===== src/rtl/demux_route_sequencer_pkg.sv =====
`default_nettype none
// ============================================================================
// demux_seq_pkg : shared types and constants for the demux route sequencer
// Revision 1.0
// ============================================================================
package demux_seq_pkg;

    localparam int CHAN_W       = 4;
    localparam int NUM_CHAN     = 16;
    localparam int DFLT_DWELL_W = 8;

    typedef enum logic [1:0] {
        IDLE  = 2'd0,
        SETUP = 2'd1,
        DRIVE = 2'd2,
        GAP   = 2'd3
    } state_t;

    // The dwell field is sized for the default DWELL_W of the top level.
    typedef struct packed {
        logic [CHAN_W-1:0]       chan;
        logic [DFLT_DWELL_W-1:0] dwell;
    } req_t;

endpackage
`default_nettype wire


===== src/rtl/demux_route_sequencer_if.sv =====
`default_nettype none
// ============================================================================
// demux_route_sequencer_if : valid/ready routing-request channel
// Revision 1.0
// ============================================================================
interface demux_route_sequencer_if #(
    parameter int DWELL_W = 8
) ();
    import demux_seq_pkg::*;

    logic                  req_valid;
    logic                  req_ready;
    logic [CHAN_W-1:0]     req_chan;
    logic [DWELL_W-1:0]    req_dwell;

    modport master (output req_valid, req_chan, req_dwell, input req_ready);
    modport slave  (input req_valid, req_chan, req_dwell, output req_ready);
endinterface
`default_nettype wire


===== src/rtl/demux_route_sequencer_req_fifo.sv =====
`default_nettype none
// ============================================================================
// req_fifo : synchronous request FIFO with occupancy count
// Revision 1.0
// ============================================================================
module req_fifo #(
    parameter int WIDTH = 12,
    parameter int DEPTH = 4
) (
    input  wire logic                     clk,
    input  wire logic                     rst_n,
    input  wire logic                     push_i,
    input  wire logic [WIDTH-1:0]         data_i,
    input  wire logic                     pop_i,
    output logic      [WIDTH-1:0]         data_o,
    output logic                          empty_o,
    output logic                          full_o,
    output logic      [$clog2(DEPTH):0]   count_o
);
    localparam int AW = $clog2(DEPTH);

    logic [WIDTH-1:0] mem_q [DEPTH];
    logic [AW-1:0]    wr_ptr_q, rd_ptr_q;
    logic [AW:0]      count_q;
    logic             w_wr, w_rd;

    assign empty_o = (count_q == '0);
    assign full_o  = (count_q == (AW+1)'(DEPTH));
    // A full queue refuses pushes even when a pop happens on the same edge.
    assign w_wr    = push_i && !full_o;
    assign w_rd    = pop_i && !empty_o;
    assign data_o  = mem_q[rd_ptr_q];
    assign count_o = count_q;

    always_ff @(posedge clk) begin
        if (w_wr) mem_q[wr_ptr_q] <= data_i;
    end

    always_ff @(posedge clk or negedge rst_n) begin
        if (!rst_n) begin
            wr_ptr_q <= '0;
            rd_ptr_q <= '0;
            count_q  <= '0;
        end else begin
            if (w_wr) wr_ptr_q <= wr_ptr_q + 1'b1;
            if (w_rd) rd_ptr_q <= rd_ptr_q + 1'b1;
            case ({w_wr, w_rd})
                2'b10:   count_q <= count_q + 1'b1;
                2'b01:   count_q <= count_q - 1'b1;
                default: count_q <= count_q;
            endcase
        end
    end
endmodule
`default_nettype wire


===== src/rtl/demux_route_sequencer.sv =====
`default_nettype none
// ============================================================================
// demux_route_sequencer : queues routing requests and steers a 1x16 demux
// Revision 1.0
// ============================================================================
module demux_route_sequencer
    import demux_seq_pkg::*;
#(
    parameter int DWELL_W    = DFLT_DWELL_W,
    parameter int FIFO_DEPTH = 4
) (
    input  wire logic                          clk,
    input  wire logic                          rst_n,
    demux_route_sequencer_if.slave             req,
    input  wire logic                          auto_scan,
    input  wire logic [DWELL_W-1:0]            scan_dwell,
    output logic                               i,
    output logic                               s3,
    output logic                               s2,
    output logic                               s1,
    output logic                               s0,
    output logic                               busy,
    output logic                               done,
    output logic [$clog2(FIFO_DEPTH):0]        fifo_count
);
    state_t              state_q, state_d;
    req_t                cur_q, cur_d;
    logic [DWELL_W-1:0]  cnt_q, cnt_d;
    logic [CHAN_W-1:0]   scan_ptr_q, scan_ptr_d;
    logic [CHAN_W-1:0]   sel_q;
    logic                i_q, done_q;

    logic                w_pop, w_empty, w_full;
    logic [CHAN_W+DWELL_W-1:0] w_head;

    req_fifo #(
        .WIDTH (CHAN_W + DWELL_W),
        .DEPTH (FIFO_DEPTH)
    ) u_req_fifo (
        .clk     (clk),
        .rst_n   (rst_n),
        .push_i  (req.req_valid),
        .data_i  ({req.req_chan, req.req_dwell}),
        .pop_i   (w_pop),
        .data_o  (w_head),
        .empty_o (w_empty),
        .full_o  (w_full),
        .count_o (fifo_count)
    );

    assign req.req_ready = !w_full;

    always_comb begin
        state_d    = state_q;
        cur_d      = cur_q;
        cnt_d      = cnt_q;
        scan_ptr_d = scan_ptr_q;
        w_pop      = 1'b0;
        case (state_q)
            IDLE, GAP: begin
                if (!w_empty) begin
                    w_pop   = 1'b1;
                    cur_d   = req_t'(w_head);
                    state_d = SETUP;
                end else if (auto_scan) begin
                    cur_d.chan  = scan_ptr_q;
                    cur_d.dwell = scan_dwell;
                    scan_ptr_d  = scan_ptr_q + 1'b1;
                    state_d     = SETUP;
                end else begin
                    state_d = IDLE;
                end
            end
            SETUP: begin
                cnt_d   = (cur_q.dwell == '0) ? '0 : cur_q.dwell - 1'b1;
                state_d = DRIVE;
            end
            DRIVE: begin
                if (cnt_q != '0) cnt_d = cnt_q - 1'b1;
                else             state_d = GAP;
            end
            default: state_d = IDLE;
        endcase
    end

    always_ff @(posedge clk or negedge rst_n) begin
        if (!rst_n) begin
            state_q    <= IDLE;
            cur_q      <= '0;
            cnt_q      <= '0;
            scan_ptr_q <= '0;
        end else begin
            state_q    <= state_d;
            cur_q      <= cur_d;
            cnt_q      <= cnt_d;
            scan_ptr_q <= scan_ptr_d;
        end
    end

    // Outputs trail the state by one cycle, so the select change (SETUP slot)
    // always lands a full cycle before i rises and after i has fallen.
    always_ff @(posedge clk or negedge rst_n) begin
        if (!rst_n) begin
            sel_q  <= '0;
            i_q    <= 1'b0;
            done_q <= 1'b0;
        end else begin
            if (state_q == SETUP) sel_q <= cur_q.chan;
            i_q    <= (state_q == DRIVE);
            done_q <= (state_q == GAP);
        end
    end

    assign i    = i_q;
    assign done = done_q;
    assign busy = (state_q != IDLE);
    assign {s3, s2, s1, s0} = sel_q;

endmodule
`default_nettype wire


===== src/flat_wrapper.sv =====
// flat-port wrapper written by rule: the top's interface ports become plain ports
module demux_route_sequencer_flat import demux_seq_pkg::*;
#(
    parameter int DWELL_W    = DFLT_DWELL_W,
    parameter int FIFO_DEPTH = 4
)
  (clk, rst_n, auto_scan, scan_dwell, i, s3, s2, s1, s0, busy, done, fifo_count, req_req_valid, req_req_chan, req_req_dwell, req_req_ready);
  demux_route_sequencer_if #(.DWELL_W(DWELL_W)) req_i ();
  input  wire logic clk;
  input  wire logic rst_n;
  input  wire logic auto_scan;
  input  wire logic [DWELL_W-1:0] scan_dwell;
  output logic i;
  output logic s3;
  output logic s2;
  output logic s1;
  output logic s0;
  output logic busy;
  output logic done;
  output logic [$clog2(FIFO_DEPTH):0] fifo_count;
  input wire logic [$bits(req_i.req_valid)-1:0] req_req_valid;
  input wire logic [$bits(req_i.req_chan)-1:0] req_req_chan;
  input wire logic [$bits(req_i.req_dwell)-1:0] req_req_dwell;
  output wire logic [$bits(req_i.req_ready)-1:0] req_req_ready;
  assign req_i.req_valid = req_req_valid;
  assign req_i.req_chan = req_req_chan;
  assign req_i.req_dwell = req_req_dwell;
  assign req_req_ready = req_i.req_ready;
  demux_route_sequencer #(.DWELL_W(DWELL_W), .FIFO_DEPTH(FIFO_DEPTH)) u_core (.clk(clk), .rst_n(rst_n), .req(req_i), .auto_scan(auto_scan), .scan_dwell(scan_dwell), .i(i), .s3(s3), .s2(s2), .s1(s1), .s0(s0), .busy(busy), .done(done), .fifo_count(fifo_count));
endmodule

===== config.mk =====
export PLATFORM = ihp-sg13g2
export DESIGN_NAME = demux_route_sequencer_flat
export DESIGN_NICKNAME = d
export VERILOG_FILES = /design/src/rtl/demux_route_sequencer_pkg.sv /design/src/rtl/demux_route_sequencer_if.sv /design/src/rtl/demux_route_sequencer_req_fifo.sv /design/src/rtl/demux_route_sequencer.sv /design/src/flat_wrapper.sv
export SDC_FILE = /design/constraint.sdc
export NUM_CORES = 1
export LEC_CHECK = 0
export ABC_CLOCK_PERIOD_IN_PS = 1800
export BUFFER_PORTS_ARGS = -buffer_cell sg13g2_buf_4
export CORE_MARGIN = 20
export CORE_UTILIZATION = 45
export CTS_CLUSTER_SIZE = 5
export DETAILED_ROUTE_END_ITERATION = 8
export GPL_ROUTABILITY_DRIVEN = 0
export PLACE_DENSITY = 0.7
export REMOVE_ABC_BUFFERS = 1
export SYNTH_ARGS = -nofsm -noshare
export SYNTH_HDL_FRONTEND = slang
export SYNTH_HIERARCHICAL = 1
export SYNTH_SLANG_ARGS = --single-unit

===== constraint.sdc =====
create_clock -name clk -period 1.8 [get_ports clk]
set_input_delay 0.27 -clock clk [delete_from_list [all_inputs] [get_ports clk]]
set_output_delay 0.27 -clock clk [all_outputs]
set_load 0.05 [all_outputs]

-- Word-level counts from Yosys, hierarchy flattened
Memory sizes are Yosys's and may differ from the RTL's.
Index checks and enable logic that the tools add are counted.
- bits in registers: 39
- logic and storage cells: 57
- RAM bits: 48
- input bits: 24
- memories: 1
- multiplexer cells: 14
- add/subtract/negate cells: 7
- reductions and logical operators: 15
- equal/unequal tests: 9
- memories (memory ; depth ; bits a word ; rd ports ; clocked after Yosys merged registers in ; wr ports ; RTL line ; RTL):
    u_core.u_req_fifo.mem_q ; 4 ; 12 ; 1 ; 0 ; 1 ; demux_route_sequencer_req_fifo.sv:22 ; logic [WIDTH-1:0] mem_q [DEPTH];
- operators with widths (kind ; number):
    $mux 12 ; 2
    $mux 8 ; 2
    $pmux 8 s2 ; 1
    $sub 8x1->8 const B ; 2
    $logic_not 8->1 ; 1
    $reduce_bool 8->1 ; 1
    $eq 2x2->1 const B ; 3
    $pmux 2 s3 ; 1
    $pmux 3 s2 ; 1
    $reduce_bool 2->1 ; 3
    $mux 1 ; 5
    $add 2x1->2 const B ; 2
    $add 4x1->4 const B ; 1
    $eq 2x1->1 const B ; 2
    $mux 2 ; 2
    $ne 2x2->1 const B ; 2
    $reduce_and 2->1 ; 2
    $add 3x1->3 const B ; 1
    $eq 3x3->1 const B ; 1
    $logic_not 3->1 ; 1
    $reduce_and 3->1 ; 1
    $sub 3x1->3 const B ; 1
    $logic_and 1x1->1 ; 2
    $logic_not 1->1 ; 2
    other kinds (3) ; 3

-- Depth between registers and ports, before layout
Gate-level depths: netlist of run 1.
- depth after elaboration: 6
- mapped depth: 10
- gate-level depth less buffers: 6

-- Cells and area by module
Netlist of run 1, hierarchy kept.
- modules (own cells, without submodules) (module ; area each (sq um) ; sequential area each (sq um) ; instances ; cells each):
    req_fifo ; 4597.7 ; 2694.4 ; 1 ; 165
    demux_route_sequencer ; 3189.5 ; 1567.6 ; 1 ; 193

-- Least setup slack after synthesis of run 1
OpenSTA, ideal clock, no wires.
- path kind: reg-to-reg
- start: reg u_core.u_req_fifo.count_q[0] (netlist: u_core/u_req_fifo/count_o[0])
- end: reg u_core.u_req_fifo.count_q[0] (netlist: u_core/u_req_fifo/count_o[0])
- setup time: 0.119 ns
- period minus slack after synthesis: 1.486 ns
- slack: 0.314 ns
- path buffers: 4
- data arrival time: 1.367 ns
- stages on the path, launching flop included: 11
- cells stage by stage: dfrbpq_1 -> buf_8 -> nor3_1 -> buf_2 -> buf_1 -> nor2_1 -> buf_1 -> mux2_1 -> nor2_1 -> nor3_1 -> a21o_1
- word-level cells in the longest chain between the ends: 6
- elaborated cells between the ends (all ways): 14
- RTL lines (what ; RTL line ; RTL):
    start: declaration ; demux_route_sequencer_req_fifo.sv:24 ; logic [AW:0] count_q;
    start signal: assignment ; demux_route_sequencer_req_fifo.sv:48 ; 2'b10: count_q <= count_q + 1'b1;
    start signal: assignment ; demux_route_sequencer_req_fifo.sv:49 ; 2'b01: count_q <= count_q - 1'b1;
    start signal: assignment ; demux_route_sequencer_req_fifo.sv:50 ; default: count_q <= count_q;
    $logic_not 3->1 (*) ; demux_route_sequencer_req_fifo.sv:27 ; assign empty_o = (count_q == '0);
    via u_core.w_empty ; demux_route_sequencer.sv:33 ; logic w_pop, w_empty, w_full;
    $mux 1 (*) ; demux_route_sequencer.sv:61 ; if (!w_empty) begin
    $mux 1 (*) ; demux_route_sequencer.sv:59 ; case (state_q)
    via u_core.w_pop ; demux_route_sequencer.sv:33 ;
    $logic_and 1x1->1 (*) ; demux_route_sequencer_req_fifo.sv:31 ; assign w_rd = pop_i && !empty_o;
    $eq 2x1->1 or $eq 2x2->1 (tied branches) ; demux_route_sequencer_req_fifo.sv:47 ; case ({w_wr, w_rd})
    $pmux 3 s2 or $reduce_bool 2->1 (tied branches) ; -- ;
The timed path passes the listed nets; every way through them passes the cells marked *.
A chain may end at the register's enable or synchronous reset.

-- Final worst setup path of run 1
- start: reg u_core.state_q[0]
- end: out busy
- word-level cells in the longest chain between the ends: 1
- RTL lines (what ; RTL line ; RTL):
    start: declaration ; demux_route_sequencer.sv:26 ; state_t state_q, state_d;
    start signal: assignment ; demux_route_sequencer.sv:93 ; state_q <= state_d;
    $reduce_bool 2->1 ; demux_route_sequencer.sv:116 ; assign busy = (state_q != IDLE);
    end: declaration ; flat_wrapper.sv:18 ; output logic busy;
Every way passes these cells.

==> results.sh, run 1 <==
export IMPL_fin_tns_setup_ns=0
export IMPL_diodes=0
export IMPL_ys_ff_latch=87
export IMPL_cp_slowest_cell="dfrbpq_1"
export IMPL_post_drt_wl_per_cell_um=24.2
export IMPL_top_layer="Metal4"
export IMPL_multi_input_area_um2=3170
export IMPL_row_count=34
export IMPL_layout_min_cycle_time_ns=1.46
export IMPL_route_metal3_wl_um=5160
export IMPL_grtUsageTotal_pct=5.62
export IMPL_peakVddDrop_mv=10.4
export IMPL_cts_setup_buffers=0
export IMPL_netlist_instances=358
export IMPL_grt_max_degree=17
export IMPL_worstHoldPathType="in2async"
export IMPL_rr_worst_depth=6
export IMPL_core_um2=16800
export IMPL_cp_arrival_ns=1.19
export IMPL_syn_avg_cell_area_um2=21.8
export IMPL_clkLatencyLatePin_ns=0.33
export IMPL_failed_checks="max-fanout violations"
export IMPL_drv_fanout=1
export IMPL_tightest_slew_ns=0.300
export IMPL_drt_pass1_iterations=4
export IMPL_dp_hpwl_um=8730
export IMPL_final_hold_viol_count=0
export IMPL_clock_skew_ns=0.00327
export IMPL_fill_cells=918
export IMPL_synth_top_cell_area_share_pct=54.7
export IMPL_ant_nets=0
export IMPL_layout_common_cells="dfrbpq_1 (87), mux2_1 (53), tiehi (48), buf_4 (36), a21oi_1 (27)"
export IMPL_cp_buffers_inverters=4
export IMPL_leakage_uw=0.545
export IMPL_grt_setup_unrepaired="false"
export IMPL_area_delta_synth_final_pct=15.7
export IMPL_path_cells="buf_1 > buf_1 > inv_1 > nand2_1 > buf_4"
export IMPL_nWellTaps=0
export IMPL_period_share_pct=81.4
export IMPL_powerDensity_nw_per_um2=927
export IMPL_outcome="complete, but fails checks"
export IMPL_p_total_uw=8360
export IMPL_syn_area_um2=7790
export IMPL_cts_made_buffers=17
export IMPL_start_util_pct=46.2
export IMPL_synthDistinctLibCells=38
export IMPL_drt_total_wl_um=11500
export IMPL_die_area_um2=29400
export IMPL_antenna_found_initial=0
export IMPL_synthTopCellsByArea="dfrbpq_1 (55%), mux2_1 (12%), mux4_1 (5.9%), a21oi_1 (3.1%), buf_8 (2.1%)"
export IMPL_grt_pass1_wl_um=18700
export IMPL_clk_path_buf_depth=2
export IMPL_cp_data_required_time_ns=1.53
export IMPL_fp_dieH_um=172
export IMPL_yosysWarnings=5
export IMPL_final_setup_viol_count=0
export IMPL_drcViolationCount=0
export IMPL_metal4_length_um=155
export IMPL_route_vias_total=2796
export IMPL_hold_slack_ns=0.131
export IMPL_yosysTopAreaCell="dfrbpq_1"
export IMPL_path_clk_slew_ns=0.03
export IMPL_mostFrequentLayoutCell="dfrbpq_1"
export IMPL_viasPerCell=5.89
export IMPL_cap_violations=0
export IMPL_fp_dieW_um=172
export IMPL_seq_area_frac_synth_pct=54.7
export IMPL_crit_path_frequent_cell="buf_1"
export IMPL_relSlewSlack_pct=88.0
export IMPL_ys_flop_type="dfrbpq_1"
export IMPL_drv_slew=0
export IMPL_cts_resized=0
export IMPL_wl_metal2_um=6200
export IMPL_drive_gt1_share_pct=16.4
export IMPL_htreeDepth=4
export IMPL_fin_nets=492
export IMPL_crit_family="buffers and inverters"
export IMPL_cts_root_buffer="buf_4"
export IMPL_regArea_um2=4260
export IMPL_clkSinkCount=87
export IMPL_post_layout_nonfiller_instances=475
export IMPL_hold_buffers=0
export IMPL_startpoint_type="flip-flop"
export IMPL_drtIter0Drc=83
export IMPL_critPathMaxFanout=8
export IMPL_max_freq_mhz=683
export IMPL_crit_type="reg2out"
export IMPL_cp_depth=5
export IMPL_grt_overflow_total=0
export IMPL_grt_pass1_vias=3031
export IMPL_critPathMaxStageDelay_ns=0.19
export IMPL_setup_worst_path_end_class="primary output"
export IMPL_portBuffers=34
export IMPL_cts_tree="done"
export IMPL_post_place_cells=449
export IMPL_io_pins=35
[path summary, 6_finish.rpt]
kind | startpoint | endpoint | slack [ns]
worst max-delay path | u_core/state_q[0]$_DFFE_PN0P_ | busy | 0.34
worst min-delay path | rst_n | u_core/sel_q[3]$_DFFE_PN0P_ | 0.13
worst max register to register | u_core/u_req_fifo/count_o[2]$_DFFE_PN0P_ | u_core/scan_ptr_q[3]$_DFFE_PN0P_ | 0.52
worst min register to register | u_core/scan_ptr_q[3]$_DFFE_PN0P_ | u_core/scan_ptr_q[3]$_DFFE_PN0P_ | 0.29
max in group asynchronous | rst_n | u_core/cnt_q[6]$_DFFE_PN0P_ | 1.19
min in group clk | req_req_dwell[4] | u_core/u_req_fifo/mem_q[3][4]$_DFFE_PP_ | 0.14
[cell families (layout without fill, tap and decap cells)]
family,after synthesis,in the layout,share of synthesized area [%]
buf+inv,32,102,4.47
flops,87,87,54.7
xor+xnor,10,10,1.86
mux,68,68,19.0
simple gates,105,105,12.9
other cells,1,48,0.0932
compound gates,55,55,6.96
[power breakdown]
part	switching (uW)	internal, uW	total, uW
clock	492	685	1180
sequential	452	4000	4450
combinational	1300	1430	2730
[per-layer routing]
metal / vias up / global-route usage [%]
Metal3: 33 / 9.01
Metal4: 0 / 0
Metal1: 1535 / -
Metal2: 1228 / 14.0
Metal5: - / 0
[area by class of cell]
| cell class | count | area share, % |
|---|---|---|
| Clock inverter | 9 | 0.544 |
| Timing Repair Buffer | 62 | 7.85 |
| Sequential cell | 87 | 47.3 |
| Tie cell | 48 | 3.87 |
| Clock buffer | 17 | 4.35 |
| Inverter | 14 | 0.926 |
| Multi-Input combinational cell | 238 | 35.2 |
[registers in the layout (all words and copies together) (netlist names)]
register                    count
u_core/cnt_q                    8
u_core/scan_ptr_q               4
u_core/state_q                  2
u_core/u_req_fifo/rd_ptr_q      2
u_core/u_req_fifo/wr_ptr_q      2
u_core/cur_q                   12
u_core/i                        1
u_core/done                     1
u_core/u_req_fifo/mem_q        48
u_core/sel_q                    4
u_core/u_req_fifo/count_o       3
[per-stage QoR]
step                      instance area (um2)  utilization [%]  worst slack [ns]
after global routing                     9010             53.5             0.248
after CTS                                9010             53.5             0.328
final                                    9010             53.5             0.335
after detailed placement                 8570             50.9             0.505
after global placement                   8570             50.9             0.539
after floorplan                          7860                -           -0.0308
[worst register-to-register path, stage delays in order (launching register included)]
cell and delay [ns]:
dfrbpq_1 0.25, nor3_1 0.18, buf_1 0.20, inv_2 0.07, nor3_2 0.16, nand4_1 0.18
xnor2_1 0.12
[cells in the mapped netlist, drive strengths merged (4+ instances only)]
library cell,count
mux4,12
nor3,13
xor2,4
nand2b,9
a21oi,32
xnor2,6
dfrbpq,87
and2,9
buf,18
nand3,13
nor2b,5
mux2,56
nor2,24
inv,14
o21ai,15
nand2,15
a22oi,7
nor4,5
Power figures use the tool's default switching activity.
==> run 2: changes to the inputs <==
--- a/config.mk
+++ b/config.mk
@@ -5,14 +5,14 @@
 export SDC_FILE = /design/constraint.sdc
 export NUM_CORES = 1
 export LEC_CHECK = 0
-export ABC_CLOCK_PERIOD_IN_PS = 1800
+export ABC_CLOCK_PERIOD_IN_PS = 1300
 export BUFFER_PORTS_ARGS = -buffer_cell sg13g2_buf_4
 export CORE_MARGIN = 20
 export CORE_UTILIZATION = 45
 export CTS_CLUSTER_SIZE = 5
 export DETAILED_ROUTE_END_ITERATION = 8
 export GPL_ROUTABILITY_DRIVEN = 0
-export PLACE_DENSITY = 0.7
+export PLACE_DENSITY = 0.73
 export REMOVE_ABC_BUFFERS = 1
 export SYNTH_ARGS = -nofsm -noshare
 export SYNTH_HDL_FRONTEND = slang
==> constraint.sdc (replaced) <==
create_clock -name clk -period 1.3 [get_ports clk]
set_input_delay 0.195 -clock clk [delete_from_list [all_inputs] [get_ports clk]]
set_output_delay 0.195 -clock clk [all_outputs]
set_load 0.05 [all_outputs]
==> results.sh, run 2 (synthesis results as in run 1) <==
export IMPL_cts_resized=2
export IMPL_core_um2=16800
export IMPL_crit_type="reg2out"
export IMPL_worstHoldPathType="in2async"
export IMPL_top_regs="u_core/u_req_fifo/mem_q (48), u_core/cur_q (12), u_core/cnt_q (8)"
export IMPL_diodes=0
export IMPL_final_setup_viol_count=0
export IMPL_leakage_uw=0.537
export IMPL_fin_nets=499
export IMPL_peakVddDrop_mv=11.2
export IMPL_ant_nets=0
export IMPL_relSlewSlack_pct=87.7
export IMPL_layout_min_cycle_time_ns=1.18
export IMPL_drt_pass1_iterations=4
export IMPL_cp_data_required_time_ns=1.11
export IMPL_largest_register_ffs=48
export IMPL_grt_pass1_vias=2967
export IMPL_die_area_um2=29400
export IMPL_powerDensity_nw_per_um2=1290
export IMPL_clock_skew_ns=0.00321
export IMPL_antenna_found_initial=0
export IMPL_cts_setup_buffers=0
export IMPL_drcViolationCount=0
export IMPL_start_util_pct=46.2
export IMPL_clkLatencyLatePin_ns=0.33
export IMPL_post_place_ws_ns=0.104
export IMPL_period_share_pct=90.9
export IMPL_critPathMaxFanout=8
export IMPL_grt_pass1_wl_um=18800
export IMPL_row_count=34
export IMPL_portBuffers=34
export IMPL_cap_violations=0
export IMPL_drv_slew=0
export IMPL_post_drt_wl_per_cell_um=24.0
export IMPL_route_vias_total=2847
export IMPL_fp_dieW_um=172
export IMPL_area_delta_synth_final_pct=17.2
export IMPL_layout_common_cells="dfrbpq_1 (86), mux2_1 (53), tiehi (48), buf_4 (38), a21oi_1 (27)"
export IMPL_drive_gt1_share_pct=18.5
export IMPL_htreeDepth=4
export IMPL_clkSinkCount=87
export IMPL_path_clk_slew_ns=0.04
export IMPL_hold_slack_ns=0.0611
export IMPL_cp_arrival_ns=0.99
export IMPL_max_freq_mhz=846
export IMPL_cts_tree="done"
export IMPL_nWellTaps=0
export IMPL_cts_root_buffer="buf_4"
export IMPL_cts_made_buffers=17
export IMPL_post_place_cells=456
export IMPL_fill_cells=918
export IMPL_drt_total_wl_um=11600
export IMPL_grt_setup_unrepaired="false"
export IMPL_io_pins=35
export IMPL_failed_checks="max-fanout violations"
export IMPL_timing_final_ws_setup_ns=0.119
export IMPL_viasPerCell=5.91
export IMPL_grt_overflow_total=0
export IMPL_dp_hpwl_um=8960
export IMPL_outcome="complete, but fails checks"
export IMPL_drtIter0Drc=111
export IMPL_startpoint_type="flip-flop"
export IMPL_grt_max_degree=17
export IMPL_clk_path_buf_depth=2
export IMPL_regArea_um2=4260
export IMPL_regMostFlops="u_core/u_req_fifo/mem_q"
export IMPL_post_layout_nonfiller_instances=482
export IMPL_mostFrequentLayoutCell="dfrbpq_1"
export IMPL_multi_input_area_um2=3180
export IMPL_setup_worst_path_end_class="primary output"
export IMPL_final_hold_viol_count=0
export IMPL_tightest_slew_ns=0.307
export IMPL_hold_buffers=0
export IMPL_drv_fanout=1
export IMPL_grtUsageTotal_pct=5.72
export IMPL_fp_dieH_um=172
==> run 2: cell count changes in the layout (fill, tap and decap cells not counted) <==
cell      change
buf_2         +3
buf_4         +2
buf_8         +2
dfrbpq_1      -1
dfrbpq_2      +1
inv_1         -2
inv_2         +2
nor3_1        -1
nor3_2        +1
==> run 2: final timing paths <==
path                                                     startpoint                                        end  slack, ns  cells after the start
setup reg to reg           u_core/u_req_fifo/count_o[0]$_DFFE_PN0P_    u_core/u_req_fifo/mem_q[3][4]$_DFFE_PP_       0.17                      6
hold / removal                                                rst_n                u_core/sel_q[0]$_DFFE_PN0P_       0.06                      1
max in group asynchronous                                     rst_n  u_core/u_req_fifo/wr_ptr_q[0]$_DFFE_PN0P_       0.86                      3
setup / recovery                      u_core/state_q[1]$_DFFE_PN0P_                                       busy       0.12                      5
hold reg to reg                    u_core/scan_ptr_q[3]$_DFFE_PN0P_           u_core/scan_ptr_q[3]$_DFFE_PN0P_       0.28                      1
min in group clk                                   req_req_dwell[5]    u_core/u_req_fifo/mem_q[0][5]$_DFFE_PP_       0.06                      2
==> run 2: stage by stage <==
stage / instance area (um2) / total power [uW] / utilization, % / setup TNS, ns
final: 9130 / 11700 / 54.2 / 0
after global routing: 9130 / 12400 / 54.2 / 0
after CTS: 9110 / 11800 / 54.1 / 0
after detailed placement: 8670 / 10100 / 51.5 / 0
after global placement: 8670 / 10000 / 51.5 / 0
after floorplan: 7860 / 8960 / - / -10.82
==> run 2: area by class of cell <==
| type | count | area share [%] |
|---|---|---|
| clock buffers | 17 | 4.29 |
| clock inverters | 9 | 0.537 |
| inverters | 14 | 0.954 |
| multi-input cells | 238 | 34.8 |
| flip-flops and latches | 87 | 46.7 |
| tie cells | 48 | 3.82 |
| repair buffers | 69 | 8.88 |
==> run 2: layer usage <==
layer | vias to the layer above | wire length (um) | global-route usage, %
Metal1 | 1558 | - | -
Metal2 | 1246 | 6420 | 14.6
Metal3 | 43 | 4960 | 8.94
Metal4 | 0 | 192 | 0
Metal5 | - | 0 | 0
==> run 2: worst max-delay path: stages (launching register included) <==
cell	delay, ns
dfrbpq_2	0.21
buf_4	0.12
buf_2	0.11
inv_2	0.05
nand2_1	0.04
buf_4	0.12
==> run 2: power by group <==
group          total, uW  internal (uW)  switching (uW)
Combinational       3950           2100            1850
Sequential          6150           5540             616
Clock               1630            948             686
Total              11700           8590            3150
==> run 3: changes to the inputs <==
--- a/config.mk
+++ b/config.mk
@@ -13,7 +13,9 @@
 export DETAILED_ROUTE_END_ITERATION = 8
 export GPL_ROUTABILITY_DRIVEN = 0
 export PLACE_DENSITY = 0.73
+export RECOVER_POWER = 100
 export REMOVE_ABC_BUFFERS = 1
+export SLEW_MARGIN = 30
 export SYNTH_ARGS = -nofsm -noshare
 export SYNTH_HDL_FRONTEND = slang
 export SYNTH_HIERARCHICAL = 1
==> results.sh, run 3 (synthesis results as in run 1) <==
export IMPL_regArea_um2=4260
export IMPL_drt_total_wl_um=11600
export IMPL_regMostFlops="u_core/u_req_fifo/mem_q"
export IMPL_worstHoldPathType="in2reg"
export IMPL_clkLatencyLatePin_ns=0.33
export IMPL_fp_dieW_um=172
export IMPL_powerDensity_nw_per_um2=1280
export IMPL_setup_worst_path_end_class="primary output"
export IMPL_row_count=34
export IMPL_grt_max_degree=17
export IMPL_tightest_slew_ns=0.297
export IMPL_critPathMaxStageDelay_ns=0.19
export IMPL_multi_input_area_um2=3140
export IMPL_drcViolationCount=0
export IMPL_hold_buffers=0
export IMPL_mostFrequentLayoutCell="dfrbpq_1"
export IMPL_post_place_cells=456
export IMPL_area_delta_synth_final_pct=15.3
export IMPL_fp_dieH_um=172
export IMPL_antenna_found_initial=0
export IMPL_cp_slowest_cell="dfrbpq_1"
export IMPL_io_pins=35
export IMPL_viasPerCell=5.90
export IMPL_cts_tree="done"
export IMPL_cp_arrival_ns=0.99
export IMPL_outcome="complete, but fails checks"
export IMPL_layout_min_cycle_time_ns=1.19
export IMPL_grt_pass1_vias=2967
export IMPL_clkSinkCount=87
export IMPL_diodes=0
export IMPL_core_um2=16800
export IMPL_cap_violations=0
export IMPL_post_drt_wl_per_cell_um=24.0
export IMPL_layout_common_cells="dfrbpq_1 (86), mux2_1 (53), tiehi (48), buf_1 (40), a21oi_1 (28)"
export IMPL_path_cells="nor2_1 > nand2_1 > inv_4 > inv_1 > buf_2"
export IMPL_fill_cells=938
export IMPL_cp_data_required_time_ns=1.11
export IMPL_grt_pass1_wl_um=18800
export IMPL_final_setup_viol_count=0
export IMPL_nWellTaps=0
export IMPL_ant_nets=0
export IMPL_period_share_pct=91.4
export IMPL_drv_fanout=1
export IMPL_clk_path_buf_depth=2
export IMPL_cts_made_buffers=17
export IMPL_path_clk_slew_ns=0.04
export IMPL_relSlewSlack_pct=88.2
export IMPL_dp_hpwl_um=8960
export IMPL_start_util_pct=46.2
export IMPL_portBuffers=34
export IMPL_startpoint_type="flip-flop"
export IMPL_place_area_um2=8670
export IMPL_top_regs="u_core/u_req_fifo/mem_q (48), u_core/cur_q (12), u_core/cnt_q (8)"
export IMPL_post_layout_nonfiller_instances=482
export IMPL_critPathMaxFanout=4
export IMPL_largest_register_ffs=48
export IMPL_final_hold_viol_count=0
export IMPL_max_freq_mhz=841
export IMPL_leakage_uw=0.540
export IMPL_drtIter0Drc=147
export IMPL_fin_area_um2=8980
export IMPL_fin_nets=499
export IMPL_htreeDepth=4
export IMPL_drt_pass1_iterations=4
export IMPL_clock_skew_ns=0.00367
export IMPL_grt_setup_unrepaired="false"
export IMPL_peakVddDrop_mv=11.2
export IMPL_die_area_um2=29400
export IMPL_failed_checks="max-fanout violations"
export IMPL_drive_gt1_share_pct=13.5
export IMPL_grtUsageTotal_pct=5.72
export IMPL_grt_overflow_total=0
export IMPL_crit_type="reg2out"
export IMPL_drv_slew=0
export IMPL_cts_root_buffer="buf_4"
export IMPL_p_total_uw=11500
export IMPL_route_vias_total=2843
## run 3: power by group
part	internal, uW	switching [uW]
clock network	948	684
registers	5540	601
logic	1940	1800
total	8420	3090
## run 3: worst max-delay path, delay by kind of cell, from the launching register on
family,cells,cell delay [ns]
flops,1,0.19
buf+inv,3,0.23
simple gates,2,0.24
## run 3: area by class of cell
class / count / share of cell area [%]
clock buffers: 17 / 4.36
clock inverters: 9 / 0.546
inverters: 14 / 0.970
multi-input cells: 238 / 34.9
flip-flops and latches: 87 / 47.5
tie cells: 48 / 3.88
repair buffers: 69 / 7.84
## run 3: metrics by stage
stage / hold WS, ns / setup WS (ns) / setup TNS, ns / util (%)
floorplan: 0.259 / -0.531 / -10.82 / -
global placement: 0.277 / 0.126 / 0 / 51.5
global route: 0.0283 / 0.0259 / 0 / 53.3
detailed placement: 0.276 / 0.104 / 0 / 51.5
finish: 0.0618 / 0.112 / 0 / 53.3
CTS: 0.0439 / 0.0184 / 0 / 54.1
## run 3: path summary, 6_finish.rpt
check	from	to	slack, ns	depth (start not counted)
max	u_core/u_req_fifo/count_o[0]$_DFFE_PN0P_	req_req_ready	0.11	5
min	req_req_dwell[5]	u_core/u_req_fifo/mem_q[0][5]$_DFFE_PP_	0.06	2
max reg2reg	u_core/u_req_fifo/count_o[1]$_DFFE_PN0P_	u_core/u_req_fifo/mem_q[3][4]$_DFFE_PP_	0.12	6
min reg2reg	u_core/scan_ptr_q[3]$_DFFE_PN0P_	u_core/scan_ptr_q[3]$_DFFE_PN0P_	0.28	1
max in group asynchronous	rst_n	u_core/scan_ptr_q[2]$_DFFE_PN0P_	0.66	3
min in group asynchronous	rst_n	u_core/sel_q[0]$_DFFE_PN0P_	0.16	1
## run 3: per-layer routing
metal	up-vias	track usage [%]	wire, um
Metal1	1555	-	-
Metal2	1245	14.6	6390
Metal3	43	8.94	4960
Metal4	0	0	208
Metal5	-	0	0
## run 3: timing repair
item	CTS	global route
gates cloned	0	0
resized for setup	2	5
setup endpoints to repair	1	4
setup buffers	0	0
